===== config.mk =====
export PLATFORM = ihp-sg13g2
export DESIGN_NAME = regfile_sequencer
export DESIGN_NICKNAME = d
export VERILOG_FILES = /design/src/rtl/regfile_sequencer.sv
export SDC_FILE = /design/constraint.sdc
export NUM_CORES = 1
export LEC_CHECK = 0
export BUFFER_PORTS_ARGS = -buffer_cell sg13g2_buf_2
export CAP_MARGIN = 20
export CORE_ASPECT_RATIO = 0.75
export CORE_MARGIN = 22
export CORE_UTILIZATION = 49
export CTS_BUF_LIST = sg13g2_buf_4 sg13g2_buf_8
export DETAILED_ROUTE_END_ITERATION = 6
export PLACE_DENSITY = 0.79
export SLEW_MARGIN = 20
export SYNTH_ARGS = -nofsm -noshare
export SYNTH_HDL_FRONTEND = slang
export SYNTH_SLANG_ARGS = --single-unit

===== constraint.sdc =====
create_clock -name CLK -period 1.2 [get_ports CLK]
set_clock_uncertainty 0.05 [all_clocks]
set_input_delay 0.06 -clock CLK [delete_from_list [all_inputs] [get_ports CLK]]
set_output_delay 0.06 -clock CLK [all_outputs]
set_load 0.1 [all_outputs]

===== src/rtl/regfile_sequencer.sv =====
// Register-transfer sequencer driving the registerfile strobes and selects.
// Define REGSEQ_PIPELINE_EN to accept a new op during EXEC (zero bubbles).
module regfile_sequencer #(
    parameter int unsigned ALU_SETUP = 1
) (
    input  logic        CLK,
    input  logic        RST_bar,
    input  logic [11:0] INSTR,
    input  logic        INSTR_VALID,
    output logic        INSTR_READY,
    output logic        DONE,
    output logic        ILLEGAL,
    output logic        ALU_OE,
    output logic        MAIN_ASSERT_bar,
    output logic        MAIN_LOAD_bar,
    output logic        LHS_ASSERT_bar,
    output logic        RHS_ASSERT_bar,
    output logic        ADDR_ASSERT_bar,
    output logic        ADDR_LOAD_bar,
    output logic        ADDR_INC,
    output logic [2:0]  MAIN_ASSERT_SEL,
    output logic [2:0]  MAIN_LOAD_SEL,
    output logic [2:0]  LHS_ASSERT_SEL,
    output logic [2:0]  RHS_ASSERT_SEL,
    output logic [2:0]  ADDR_ASSERT_SEL,
    output logic [2:0]  ADDR_LOAD_SEL,
    output logic [2:0]  ADDR_INC_SEL
);

    localparam logic [1:0] IDLE  = 2'd0;
    localparam logic [1:0] SETUP = 2'd1;
    localparam logic [1:0] EXEC  = 2'd2;

    localparam logic [2:0] OP_MOV  = 3'd1;
    localparam logic [2:0] OP_ALU  = 3'd2;
    localparam logic [2:0] OP_AINC = 3'd3;
    localparam logic [2:0] OP_AMOV = 3'd4;

    localparam logic [3:0] SETUP_LAST = 4'(ALU_SETUP - 1);

    logic [1:0]  state, state_n;
    logic [3:0]  cnt, cnt_n;
    logic [11:0] instr_q, cur;
    logic        accept;
    logic [2:0]  op, dst, srca, srcb;

    logic ready_n, done_n, ill_n, oe_n, inc_n;
    logic mab_n, mlb_n, lab_n, rab_n, aab_n, alb_n;
    logic [2:0] mas_n, mls_n, las_n, ras_n, aas_n, als_n, ais_n;

    assign accept = INSTR_VALID & INSTR_READY;
    assign cur    = accept ? INSTR : instr_q;
    assign op     = cur[11:9];
    assign dst    = cur[8:6];
    assign srca   = cur[5:3];
    assign srcb   = cur[2:0];

    always_comb begin
        state_n = state;
        cnt_n   = cnt;
        unique case (state)
            SETUP: begin
                if (cnt == 4'd0) state_n = EXEC;
                else             cnt_n   = cnt - 4'd1;
            end
            IDLE, EXEC: begin
                // EXEC only sees accept when pipelining is enabled
                if (accept) begin
                    state_n = (op == OP_ALU) ? SETUP : EXEC;
                    cnt_n   = SETUP_LAST;
                end else begin
                    state_n = IDLE;
                end
            end
            default: state_n = IDLE;
        endcase
    end

    always_comb begin
        mab_n  = 1'b1;
        mlb_n  = 1'b1;
        lab_n  = 1'b1;
        rab_n  = 1'b1;
        aab_n  = 1'b1;
        alb_n  = 1'b1;
        inc_n  = 1'b0;
        oe_n   = 1'b0;
        done_n = 1'b0;
        ill_n  = ILLEGAL;
        mas_n  = MAIN_ASSERT_SEL;
        mls_n  = MAIN_LOAD_SEL;
        las_n  = LHS_ASSERT_SEL;
        ras_n  = RHS_ASSERT_SEL;
        aas_n  = ADDR_ASSERT_SEL;
        als_n  = ADDR_LOAD_SEL;
        ais_n  = ADDR_INC_SEL;
        if (state_n == SETUP) begin
            lab_n = 1'b0;
            rab_n = 1'b0;
            las_n = srca;
            ras_n = srcb;
        end
        if (state_n == EXEC) begin
            done_n = 1'b1;
            case (op)
                OP_MOV: begin
                    mab_n = 1'b0;
                    mlb_n = 1'b0;
                    mas_n = srca;
                    mls_n = dst;
                end
                OP_ALU: begin
                    lab_n = 1'b0;
                    rab_n = 1'b0;
                    las_n = srca;
                    ras_n = srcb;
                    oe_n  = 1'b1;
                    mlb_n = 1'b0;
                    mls_n = dst;
                end
                OP_AINC: begin
                    inc_n = 1'b1;
                    ais_n = dst;
                end
                OP_AMOV: begin
                    aab_n = 1'b0;
                    alb_n = 1'b0;
                    aas_n = srca;
                    als_n = dst;
                end
                default: begin
                    if (op > OP_AMOV) ill_n = 1'b1;
                end
            endcase
        end
    end

`ifdef REGSEQ_PIPELINE_EN
    assign ready_n = (state_n == IDLE) || (state_n == EXEC);
`else
    assign ready_n = (state_n == IDLE);
`endif

    always_ff @(posedge CLK or negedge RST_bar) begin
        if (!RST_bar) begin
            state           <= IDLE;
            cnt             <= 4'd0;
            instr_q         <= 12'd0;
            INSTR_READY     <= 1'b0;
            DONE            <= 1'b0;
            ILLEGAL         <= 1'b0;
            ALU_OE          <= 1'b0;
            MAIN_ASSERT_bar <= 1'b1;
            MAIN_LOAD_bar   <= 1'b1;
            LHS_ASSERT_bar  <= 1'b1;
            RHS_ASSERT_bar  <= 1'b1;
            ADDR_ASSERT_bar <= 1'b1;
            ADDR_LOAD_bar   <= 1'b1;
            ADDR_INC        <= 1'b0;
            MAIN_ASSERT_SEL <= 3'd0;
            MAIN_LOAD_SEL   <= 3'd0;
            LHS_ASSERT_SEL  <= 3'd0;
            RHS_ASSERT_SEL  <= 3'd0;
            ADDR_ASSERT_SEL <= 3'd0;
            ADDR_LOAD_SEL   <= 3'd0;
            ADDR_INC_SEL    <= 3'd0;
        end else begin
            state           <= state_n;
            cnt             <= cnt_n;
            instr_q         <= cur;
            INSTR_READY     <= ready_n;
            DONE            <= done_n;
            ILLEGAL         <= ill_n;
            ALU_OE          <= oe_n;
            MAIN_ASSERT_bar <= mab_n;
            MAIN_LOAD_bar   <= mlb_n;
            LHS_ASSERT_bar  <= lab_n;
            RHS_ASSERT_bar  <= rab_n;
            ADDR_ASSERT_bar <= aab_n;
            ADDR_LOAD_bar   <= alb_n;
            ADDR_INC        <= inc_n;
            MAIN_ASSERT_SEL <= mas_n;
            MAIN_LOAD_SEL   <= mls_n;
            LHS_ASSERT_SEL  <= las_n;
            RHS_ASSERT_SEL  <= ras_n;
            ADDR_ASSERT_SEL <= aas_n;
            ADDR_LOAD_SEL   <= als_n;
            ADDR_INC_SEL    <= ais_n;
        end
    end

endmodule

==> results of run 1 <==
==> logic make-up (layout without fill, tap and decap cells) <==
kind of cell,Yosys count,in the layout,synth area share
AND/OR/NAND/NOR,32,32,0.08403
buffers and inverters,12,109,0.02574
AO/OA/AOI/OAI,12,12,0.03938
flip-flops,47,47,0.6665
multiplexers,35,35,0.1844
==> layout make-up <==
class                      count  share of cell area
timing repair buffer          85              0.1814
multi-input combinational     79              0.2450
clock buffer                   9             0.02975
sequential                    47              0.5252
clock inverter                 7            0.008678
inverter                       8            0.009917
==> where the power goes <==
part	internal, uW	switching (uW)
Combinational	560	1640
Sequential	2750	161
Clock	293	336
Total	3610	2140
==> what timing repair did <==
| action | 4_1_cts | 5_1_grt |
|---|---|---|
| hold buffers | 5 | 0 |
| gates resized for setup | 1 | 6 |
| setup buffers | 3 | 9 |
| hold endpoints to repair | 7 | 0 |
| pin swaps | 4 | 7 |
| setup endpoints to repair | 18 | 22 |
==> state kept, by name, indices dropped and copies added (netlist names), 3 cells and up <==
| signal | count |
|---|---|
| ADDR_ASSERT_SEL | 3 |
| ADDR_INC_SEL | 3 |
| ADDR_LOAD_SEL | 3 |
| LHS_ASSERT_SEL | 3 |
| MAIN_ASSERT_SEL | 3 |
| MAIN_LOAD_SEL | 3 |
| RHS_ASSERT_SEL | 3 |
| cnt | 4 |
| instr_q | 12 |
==> metal layers <==
layer	global-route usage	vias up	wire (um)
Metal5	0	-	0
Metal4	0	0	28
Metal3	0.08495	8	2711
Metal2	0.1387	610	3777
Metal1	-	705	-
==> worst min-delay path by stage <==
stage / cells past startpoint / slack, ns / start / to
2_1_floorplan: 0 / 0.11 / RST_bar / ADDR_ASSERT_SEL[0]
3_3_place_gp: 2 / 0.22 / INSTR[2] / instr_q[2]
3_5_place_dp: 2 / 0.22 / INSTR[1] / instr_q[1]
4_1_cts: 2 / 0.02 / INSTR[11] / instr_q[11]
5_1_grt: 2 / 0.02 / INSTR[10] / instr_q[10]
6_report: 2 / 0.03 / INSTR[3] / instr_q[3]
==> per-stage QoR <==
stage | std cells | utilization | power (uW) | setup slack, ns | setup TNS (ns)
finish | 235 | 0.6337 | 5747 | -0.006373 | -0.008940
global route | 235 | 0.6337 | 5927 | -0.07455 | -0.9665
CTS | 226 | 0.6198 | 5741 | -0.008702 | -0.02124
detailed placement | 202 | 0.5763 | 5101 | -0.05746 | -0.4245
global placement | 202 | 0.5763 | 5055 | -0.03878 | -0.2304
floorplan | 138 | - | 4613 | -0.1275 | -1.233
==> layout by cell type (no fill, tap or decap) <==
master and n:
buf_8 2, inv_1 15, o21ai_1 4, nand4_1 1, buf_1 25, nand3_1 4, nand2_2 1, dfrbpq_2 2
dlygate4sd3_1 5, or2_1 2, a21oi_2 2, a21o_1 3, dfrbpq_1 45, nand2b_1 3, nor2_2 3, mux2_2 1
mux2_1 34, or4_1 1, buf_2 52, or3_1 1, or2_2 1, nand2_1 2, nor2b_1 3, and2_1 1
a21oi_1 1, nand3b_1 1, buf_4 10, a21o_2 1, nor2_1 5, nor3_1 3, a22oi_1 1
==> flow_metrics.env, run 1 <==
export IMPL_netlist_cell_type_count=25
export IMPL_path_cells="or4_1 -> o21ai_1 -> nand4_1 -> a21oi_2 -> buf_8 -> mux2_1"
export IMPL_core_um2=6929
export IMPL_grt_total_usage=0.05434
export IMPL_finalNetCount=245
export IMPL_std_cell_rows=19
export IMPL_critPathRequiredTime_ns=1.26
export IMPL_vias=1323
export IMPL_finalCritPeriodShare=1.005
export IMPL_die_h_um=116.7
export IMPL_seqCellArea_um2=2306
export IMPL_r2r_start="cnt[3]"
export IMPL_ioPinCount=47
export IMPL_syn_nets=153
export IMPL_power_leakage_uw=0.1885
export IMPL_multi_input_area_um2=1076
export IMPL_cp_top_family="simple AND/OR/NAND/NOR gates"
export IMPL_crit_path_start_kind="register"
export IMPL_dr_first_iter_drc_count=65
export IMPL_whs_ns=0.03049
export IMPL_diodes=0
export IMPL_synth_warnings=1
export IMPL_grt_overflow=0
export IMPL_rsz0062_at_grt="true"
export IMPL_drv_fanout=0
export IMPL_final_max_slew_viol_count=0
export IMPL_fin_ws_ns=-0.006373
export IMPL_numPortBuffers=46
export IMPL_first_pass_iters=4
export IMPL_tightest_slew_ns=0.2242
export IMPL_dieArea_um2=16450
export IMPL_status="finished with violations"
export IMPL_syn_area_per_cell_um2=25.03
export IMPL_netlist_area_um2=3455
export IMPL_max_freq_ghz=0.8289
export IMPL_synth_ff_type="dfrbpq_1"
export IMPL_area_delta_synth_final_pct=27.10
export IMPL_violations="negative setup slack"
export IMPL_cp_data_arrival_time_ns=1.26
export IMPL_fillers=337
export IMPL_antenna_found_initial=0
export IMPL_synth_seq_cells=47
export IMPL_design_area_um2=4391
export IMPL_placed_cell_area_um2=3993
export IMPL_clock_sinks=47
export IMPL_layout_drive_gt1_share=0.3191
export IMPL_critPathMaxStageDelay_ns=0.26
export IMPL_yosysMostFrequentCell="dfrbpq_1"
export IMPL_vdd_ir_drop_worst_uv=5992
export IMPL_synth_area_top_cells="dfrbpq_1 67%, mux2_1 18%, nor2_1 1.7%"
export IMPL_insertion_delay_ns=0.23
export IMPL_cp_num_cells=6
export IMPL_synth_commonest_cells="47 x dfrbpq_1, 34 x mux2_1, 8 x inv_1, 8 x nor2_1"
export IMPL_endpoint_kind="register"
export IMPL_worstSetupStartpoint="cnt[3]"
export IMPL_r2r_cells=6
export IMPL_crit_buf_inv=1
export IMPL_finalHoldViolCount=0
export IMPL_ant_nets=0
export IMPL_synthCells=138
export IMPL_wl_per_cell_um=27.73
export IMPL_holdCritPathClass="input port to register"
export IMPL_r2r_slack_ns=-0.006
export IMPL_crit_path_max_fanout=7
export IMPL_yosysTopAreaCell="dfrbpq_1"
export IMPL_yosysSeqAreaShare=0.6665
export IMPL_drc=0
export IMPL_grt_max_degree=9
export IMPL_grt_pass1_vias=1437
export IMPL_vias_per_cell=5.630
export IMPL_fin_crit_ns=1.206
export IMPL_cts_htree_levels=3
export IMPL_synth_top_area_frac=0.6665
export IMPL_endpoint="ADDR_LOAD_SEL[2]"
export IMPL_rr_endpoint="ADDR_LOAD_SEL[2]"
export IMPL_worstSetupPathType="register to register"
export IMPL_setup_violations=3
export IMPL_cts_root_buf="buf_4"
export IMPL_relSlewSlack=0.9106
export IMPL_clock_path_buffers=2
export IMPL_gp_congestion=0.5199
export IMPL_fp_dieW_um=141.0
export IMPL_hpwl_um=5039
export IMPL_power_per_cell_area_nw_per_um2=1309
export IMPL_wl_um=6517
export IMPL_taps=0
export IMPL_start_util=0.4986
export IMPL_grt_pass1_wl_um=9633
export IMPL_cp_slowest_cell="or4_1"
export IMPL_cts_clk_slew_worst_paths_ns=0.05
export IMPL_cts_inserted_buffers=9
export IMPL_cts_tree="done"
export IMPL_max_cap_violations=0
(Power assumes the default switching activity.)
==> inputs of run 2 (changes only) <==
--- a/config.mk
+++ b/config.mk
@@ -5,6 +5,7 @@
 export SDC_FILE = /design/constraint.sdc
 export NUM_CORES = 1
 export LEC_CHECK = 0
+export ABC_AREA = 1
 export BUFFER_PORTS_ARGS = -buffer_cell sg13g2_buf_2
 export CAP_MARGIN = 20
 export CORE_ASPECT_RATIO = 0.75
@@ -12,7 +13,7 @@
 export CORE_UTILIZATION = 49
 export CTS_BUF_LIST = sg13g2_buf_4 sg13g2_buf_8
 export DETAILED_ROUTE_END_ITERATION = 6
-export PLACE_DENSITY = 0.79
+export PLACE_DENSITY = 0.78
 export SLEW_MARGIN = 20
 export SYNTH_ARGS = -nofsm -noshare
 export SYNTH_HDL_FRONTEND = slang
==> flow_metrics.env, run 2 <==
export IMPL_cp_data_arrival_time_ns=1.26
export IMPL_synth_warnings=1
export IMPL_syn_area_per_cell_um2=18.73
export IMPL_dr_wl_metal4_um=60
export IMPL_taps=0
export IMPL_clock_sinks=47
export IMPL_dp_cells=244
export IMPL_p_switching_uw=1961
export IMPL_final_cell_mix="49 x buf_2, 45 x dfrbpq_1, 43 x inv_1"
export IMPL_relSlewSlack=0.9089
export IMPL_cts_tree="done"
export IMPL_endpoint_kind="register"
export IMPL_power_leakage_uw=0.1900
export IMPL_drc=0
export IMPL_grt_max_degree=9
export IMPL_grt_total_usage=0.05152
export IMPL_vdd_ir_drop_worst_uv=21730
export IMPL_design_area_um2=4396
export IMPL_numPortBuffers=46
export IMPL_finalHoldViolCount=0
export IMPL_finalNetCount=285
export IMPL_reg_top3="instr_q: 12 flops, cnt: 4 flops"
export IMPL_whs_ns=0.001382
export IMPL_wl_um=6194
export IMPL_top_layer_used="Metal4"
export IMPL_synthCells=188
export IMPL_status="completed"
export IMPL_placed_cell_area_um2=3997
export IMPL_rsz0062_at_grt="true"
export IMPL_clock_path_buffers=2
export IMPL_die_h_um=117.4
export IMPL_ant_nets=0
export IMPL_holdCritPathClass="input port to register"
export IMPL_synth_ff_type="dfrbpq_1"
export IMPL_power_per_cell_area_nw_per_um2=1203
export IMPL_max_cap_violations=0
export IMPL_netlist_cell_type_count=18
export IMPL_area_delta_synth_final_pct=24.83
export IMPL_syn_nets=203
export IMPL_crit_path_start_kind="register"
export IMPL_wl_per_cell_um=22.61
export IMPL_cts_inserted_buffers=9
export IMPL_yosysMostFrequentCell="dfrbpq_1"
export IMPL_synth_top_area_frac=0.6538
export IMPL_vias_per_cell=5.190
export IMPL_wl_metal3_um=3024
export IMPL_clock_power_share=0.118
export IMPL_max_flop_register="instr_q"
export IMPL_dr_first_iter_drc_count=63
export IMPL_netlist_area_um2=3522
export IMPL_stdcell_count=274
export IMPL_vias=1422
export IMPL_cts_root_buf="buf_4"
export IMPL_std_cell_rows=19
export IMPL_ioPinCount=47
export IMPL_postCtsHoldBufs=3
export IMPL_crit_path_max_fanout=7
export IMPL_cts_htree_levels=3
export IMPL_antenna_found_initial=0
export IMPL_wl_metal2_um=3108
export IMPL_netSwitchingFraction=0.3708
export IMPL_synth_seq_cells=47
export IMPL_final_common_cell="buf_2"
export IMPL_synth_area_top_cells="dfrbpq_1 65%, nand2_1 6.4%, inv_1 5.7%"
export IMPL_seqPwrFrac=0.526
export IMPL_p_int_uw=3328
export IMPL_final_max_slew_viol_count=0
export IMPL_grt_pass1_vias=1482
export IMPL_r2r_slack_ns=0.00006
export IMPL_diodes=0
export IMPL_start_util=0.5032
export IMPL_gp_congestion=0.5040
export IMPL_dieArea_um2=16660
export IMPL_fin_crit_ns=1.200
export IMPL_first_pass_iters=4
export IMPL_synth_commonest_cells="47 x dfrbpq_1, 37 x inv_1, 31 x nand2_1"
export IMPL_finalPower_uw=5290
export IMPL_hpwl_um=4714
export IMPL_yosysTopAreaCell="dfrbpq_1"
export IMPL_drv_fanout=0
export IMPL_largest_register_ffs=12
export IMPL_finalCritPeriodShare=1.000
export IMPL_fp_dieW_um=141.9
export IMPL_layout_drive_gt1_share=0.3540
export IMPL_worstSetupPathType="register to register"
export IMPL_grt_pass1_wl_um=9180
export IMPL_max_freq_ghz=0.8334
export IMPL_critPathRequiredTime_ns=1.26
export IMPL_tightest_slew_ns=0.2284
export IMPL_p_comb_frac=0.357
export IMPL_cts_clk_slew_worst_paths_ns=0.05
export IMPL_core_um2=6998
export IMPL_insertion_delay_ns=0.23
export IMPL_setup_violations=0
export IMPL_grt_overflow=0
export IMPL_yosysSeqAreaShare=0.6538
-- run 2: changes by cell type in the layout (fill, tap and decap cells not counted), moves of 5 or more --
cell     before  now
nand2_2       1   23
mux2_1       34    9
nor2_2        3    8
nand2_1       2   16
inv_1        15   43
nand3_1       4    9
o21ai_1       4   19
-- run 2: worst max-delay path, stage by stage, from the launching register on --
cell      delay, ns
dfrbpq_2       0.21
nand2_2        0.10
nand2b_1       0.07
nand2_2        0.05
nand3_1        0.07
nand2_1        0.07
nand2_2        0.06
nand3_1        0.15
buf_2          0.16
nor2_2         0.06
a21oi_1        0.04
-- run 2: final timing paths --
path	start	to	cells after the start
worst min-delay path	INSTR[10]	instr_q[10]	3
worst max-delay path	INSTR_READY	MAIN_ASSERT_SEL[2]	10
worst max register to register	INSTR_READY	MAIN_ASSERT_SEL[2]	10
max in group asynchronous	RST_bar	cnt[1]	2
worst min register to register	MAIN_ASSERT_SEL[1]	MAIN_ASSERT_SEL[1]	2
min in group asynchronous	RST_bar	ADDR_ASSERT_SEL[1]	1
-- run 2: cell families (layout without fill, tap and decap cells) --
| logic type | Yosys count | count (layout) | share of synthesized area |
|---|---|---|---|
| AND/OR/NAND/NOR | 64 | 64 | 0.1546 |
| flip-flops | 47 | 47 | 0.6538 |
| buffers and inverters | 44 | 130 | 0.08243 |
| AO/OA/AOI/OAI | 24 | 24 | 0.06285 |
| multiplexers | 9 | 9 | 0.04637 |
-- run 2: what timing repair did --
action | CTS | global route
resized for setup | 1 | 23
pin swaps | 0 | 9
hold endpoints to repair | 3 | 1
setup buffers | 0 | 12
endpoints found under the setup margin | 3 | 24
-- run 2: final cells by class --
type	count	area (um2)
Sequential cell	47	2306
Inverter	38	208.7
Fill cell	355	2602
Timing Repair Buffer	77	723.9
Clock inverter	6	32.66
Clock buffer	9	130.6
Multi-Input combinational cell	97	994.3
-- run 2: stage by stage --
stage / setup TNS (ns) / setup slack, ns / util
3_3_place_gp: 0 / 0.04758 / 0.5712
5_1_grt: -1.516 / -0.09886 / 0.6282
4_1_cts: 0 / 0.001931 / 0.6018
3_5_place_dp: -0.05122 / -0.03164 / 0.5712
6_report: 0 / 0.00005940 / 0.6282
2_1_floorplan: -0.5325 / -0.05189 / -
-- run 2: routing by layer --
layer   GRT usage  vias up
Metal5          0        -
Metal2     0.1113      611
Metal3    0.09601       24
Metal4          0        0
Metal1          -      787
-- run 2: power by group through the flow --
stage	registers, uW	logic (uW)	clock network, uW
2_1_floorplan	3930	332	0
3_3_place_gp	2800	1860	0
5_1_grt	2800	1980	692
3_5_place_dp	2810	1870	0
4_1_cts	2780	1880	637
6_report	2780	1890	622
==> inputs of run 3 (changes only) <==
--- a/config.mk
+++ b/config.mk
@@ -6,7 +6,7 @@
 export NUM_CORES = 1
 export LEC_CHECK = 0
 export ABC_AREA = 1
-export BUFFER_PORTS_ARGS = -buffer_cell sg13g2_buf_2
+export BUFFER_PORTS_ARGS = -buffer_cell sg13g2_buf_1
 export CAP_MARGIN = 20
 export CORE_ASPECT_RATIO = 0.75
 export CORE_MARGIN = 22
==> flow_metrics.env, run 3 (synthesis gave the netlist of run 2 again) <==
export IMPL_ant_nets=0
export IMPL_fillers=363
export IMPL_antenna_found_initial=0
export IMPL_clock_sinks=47
export IMPL_p_int_uw=3248
export IMPL_power_leakage_uw=0.1895
export IMPL_p_comb_frac=0.347
export IMPL_setup_violations=4
export IMPL_drc=0
export IMPL_critPathRequiredTime_ns=1.27
export IMPL_max_flop_register="instr_q"
export IMPL_cts_htree_levels=3
export IMPL_start_util=0.5032
export IMPL_dp_cells=252
export IMPL_power_per_cell_area_nw_per_um2=1188
export IMPL_final_common_cell="buf_1"
export IMPL_multi_input_area_um2=1002
export IMPL_max_freq_ghz=0.8257
export IMPL_stdcell_count=281
export IMPL_rsz0062_at_grt="true"
export IMPL_tightest_slew_ns=0.4324
export IMPL_vias=1390
export IMPL_max_cap_violations=0
export IMPL_fin_crit_ns=1.211
export IMPL_grt_pass1_vias=1495
export IMPL_wl_metal2_um=3114
export IMPL_seqCellArea_um2=2308
export IMPL_fin_ws_ns=-0.01110
export IMPL_fp_dieW_um=141.9
export IMPL_clock_path_buffers=2
export IMPL_netSwitchingFraction=0.3758
export IMPL_clock_power_share=0.121
export IMPL_dr_wl_metal4_um=33
export IMPL_crit_path_start_kind="register"
export IMPL_grt_overflow=0
export IMPL_std_cell_rows=19
export IMPL_grt_use_metal2=0.1183
export IMPL_violations="negative setup slack"
export IMPL_largest_register_ffs=12
export IMPL_cts_inserted_buffers=9
export IMPL_final_max_slew_viol_count=0
export IMPL_vias_per_cell=4.947
export IMPL_vdd_ir_drop_worst_uv=11290
export IMPL_hpwl_um=4732
export IMPL_drv_fanout=0
export IMPL_finalNetCount=292
export IMPL_finalHoldViolCount=0
export IMPL_status="finished with violations"
export IMPL_taps=0
export IMPL_gp_congestion=0.5100
export IMPL_grt_metal4_usage=0
export IMPL_relSlewSlack=0.8276
export IMPL_layout_drive_gt1_share=0.2028
export IMPL_holdCritPathClass="input port to register"
export IMPL_dr_first_iter_drc_count=47
export IMPL_final_cell_mix="73 x buf_1, 44 x dfrbpq_1, 42 x inv_1"
export IMPL_wl_per_cell_um=21.75
export IMPL_diodes=0
export IMPL_worstSetupPathType="register to register"
export IMPL_cp_data_arrival_time_ns=1.28
export IMPL_cts_clk_slew_worst_paths_ns=0.05
export IMPL_numPortBuffers=46
export IMPL_seqPwrFrac=0.532
export IMPL_grt_total_usage=0.05262
export IMPL_p_switching_uw=1955
export IMPL_ioPinCount=47
export IMPL_finalCritPeriodShare=1.009
export IMPL_finalPower_uw=5203
export IMPL_first_pass_iters=4
export IMPL_endpoint_kind="register"
export IMPL_grt_metal3_usage=0.09450
export IMPL_wl_metal3_um=2963
export IMPL_tns_ns=-0.02682
export IMPL_die_h_um=117.4
export IMPL_grt_max_degree=9
export IMPL_reg_top3="instr_q: 12 flops, cnt: 4 flops"
export IMPL_dieArea_um2=16660
export IMPL_cts_root_buf="buf_4"
export IMPL_crit_path_max_fanout=5
export IMPL_grt_busiest_layer="Metal2"
export IMPL_insertion_delay_ns=0.23
export IMPL_wl_um=6111
export IMPL_core_um2=6998
export IMPL_grt_pass1_wl_um=9381
export IMPL_place_ws_ns=-0.02381
export IMPL_cts_tree="done"
export IMPL_area_delta_synth_final_pct=24.32
[run 3: cell count changes in the layout (fill, tap and decap cells not counted), sizes merged]
| cell | previous run | this run |
|---|---|---|
| buf | 83 | 90 |
[run 3: path summary, 6_finish.rpt]
kind | endpoint | startpoint | slack, ns | depth (start not counted)
worst max-delay path | MAIN_LOAD_SEL[0] | INSTR_READY | -0.01 | 11
worst min-delay path | instr_q[6] | INSTR[6] | 0.04 | 2
worst max register to register | MAIN_LOAD_SEL[0] | INSTR_READY | -0.01 | 11
worst min register to register | MAIN_ASSERT_SEL[2] | MAIN_ASSERT_SEL[2] | 0.24 | 2
max in group asynchronous | ADDR_LOAD_bar | RST_bar | 0.63 | 3
min in group asynchronous | MAIN_ASSERT_SEL[2] | RST_bar | 0.07 | 1
[run 3: area by class of cell]
| class | instances | area share |
|---|---|---|
| flip-flops and latches | 47 | 0.5271 |
| multi-input cells | 97 | 0.2288 |
| repair buffers | 84 | 0.1587 |
| inverters | 38 | 0.04807 |
| clock buffers | 9 | 0.02984 |
| clock inverters | 6 | 0.007460 |
[run 3: stage by stage]
stage	instance area [um2]	hold slack (ns)	util
floorplan	3525	0.1070	-
finish	4378	0.03689	0.6256
CTS	4228	0.01660	0.6041
detailed placement	3975	0.2248	0.5681
global placement	3975	0.2226	0.5681
global route	4378	0.02930	0.6256
[run 3: critical path, cell delays in order (launching register included)]
cell	delay (ns)
dfrbpq_2	0.21
nand2_2	0.10
nand2_2	0.06
nand2_2	0.07
nand3_1	0.07
nand2_1	0.07
nand2_2	0.06
nand3_1	0.14
buf_1	0.12
nand2_2	0.06
nand2_1	0.06
nand2_1	0.03
[run 3: per-layer routing]
layer	up-vias	part of all wire
Metal5	-	0
Metal4	0	0.0054
Metal3	8	0.48
Metal2	585	0.51
Metal1	797	-
[run 3: power groups by stage]
stage          sequential (uW)  combinational (uW)  clock [uW]
6_report                  2770                1810         628
2_1_floorplan             3930                 332           0
4_1_cts                   2770                1810         638
3_5_place_dp              2790                1800           0
3_3_place_gp              2790                1780           0
5_1_grt                   2800                1910         698
[run 3: repair_timing]
item,in CTS,in global routing
setup buffers,4,7
hold buffers,3,0
pin swaps,3,10
endpoints found under the hold margin,3,0
endpoints found under the setup margin,8,28
gates resized for setup,3,24
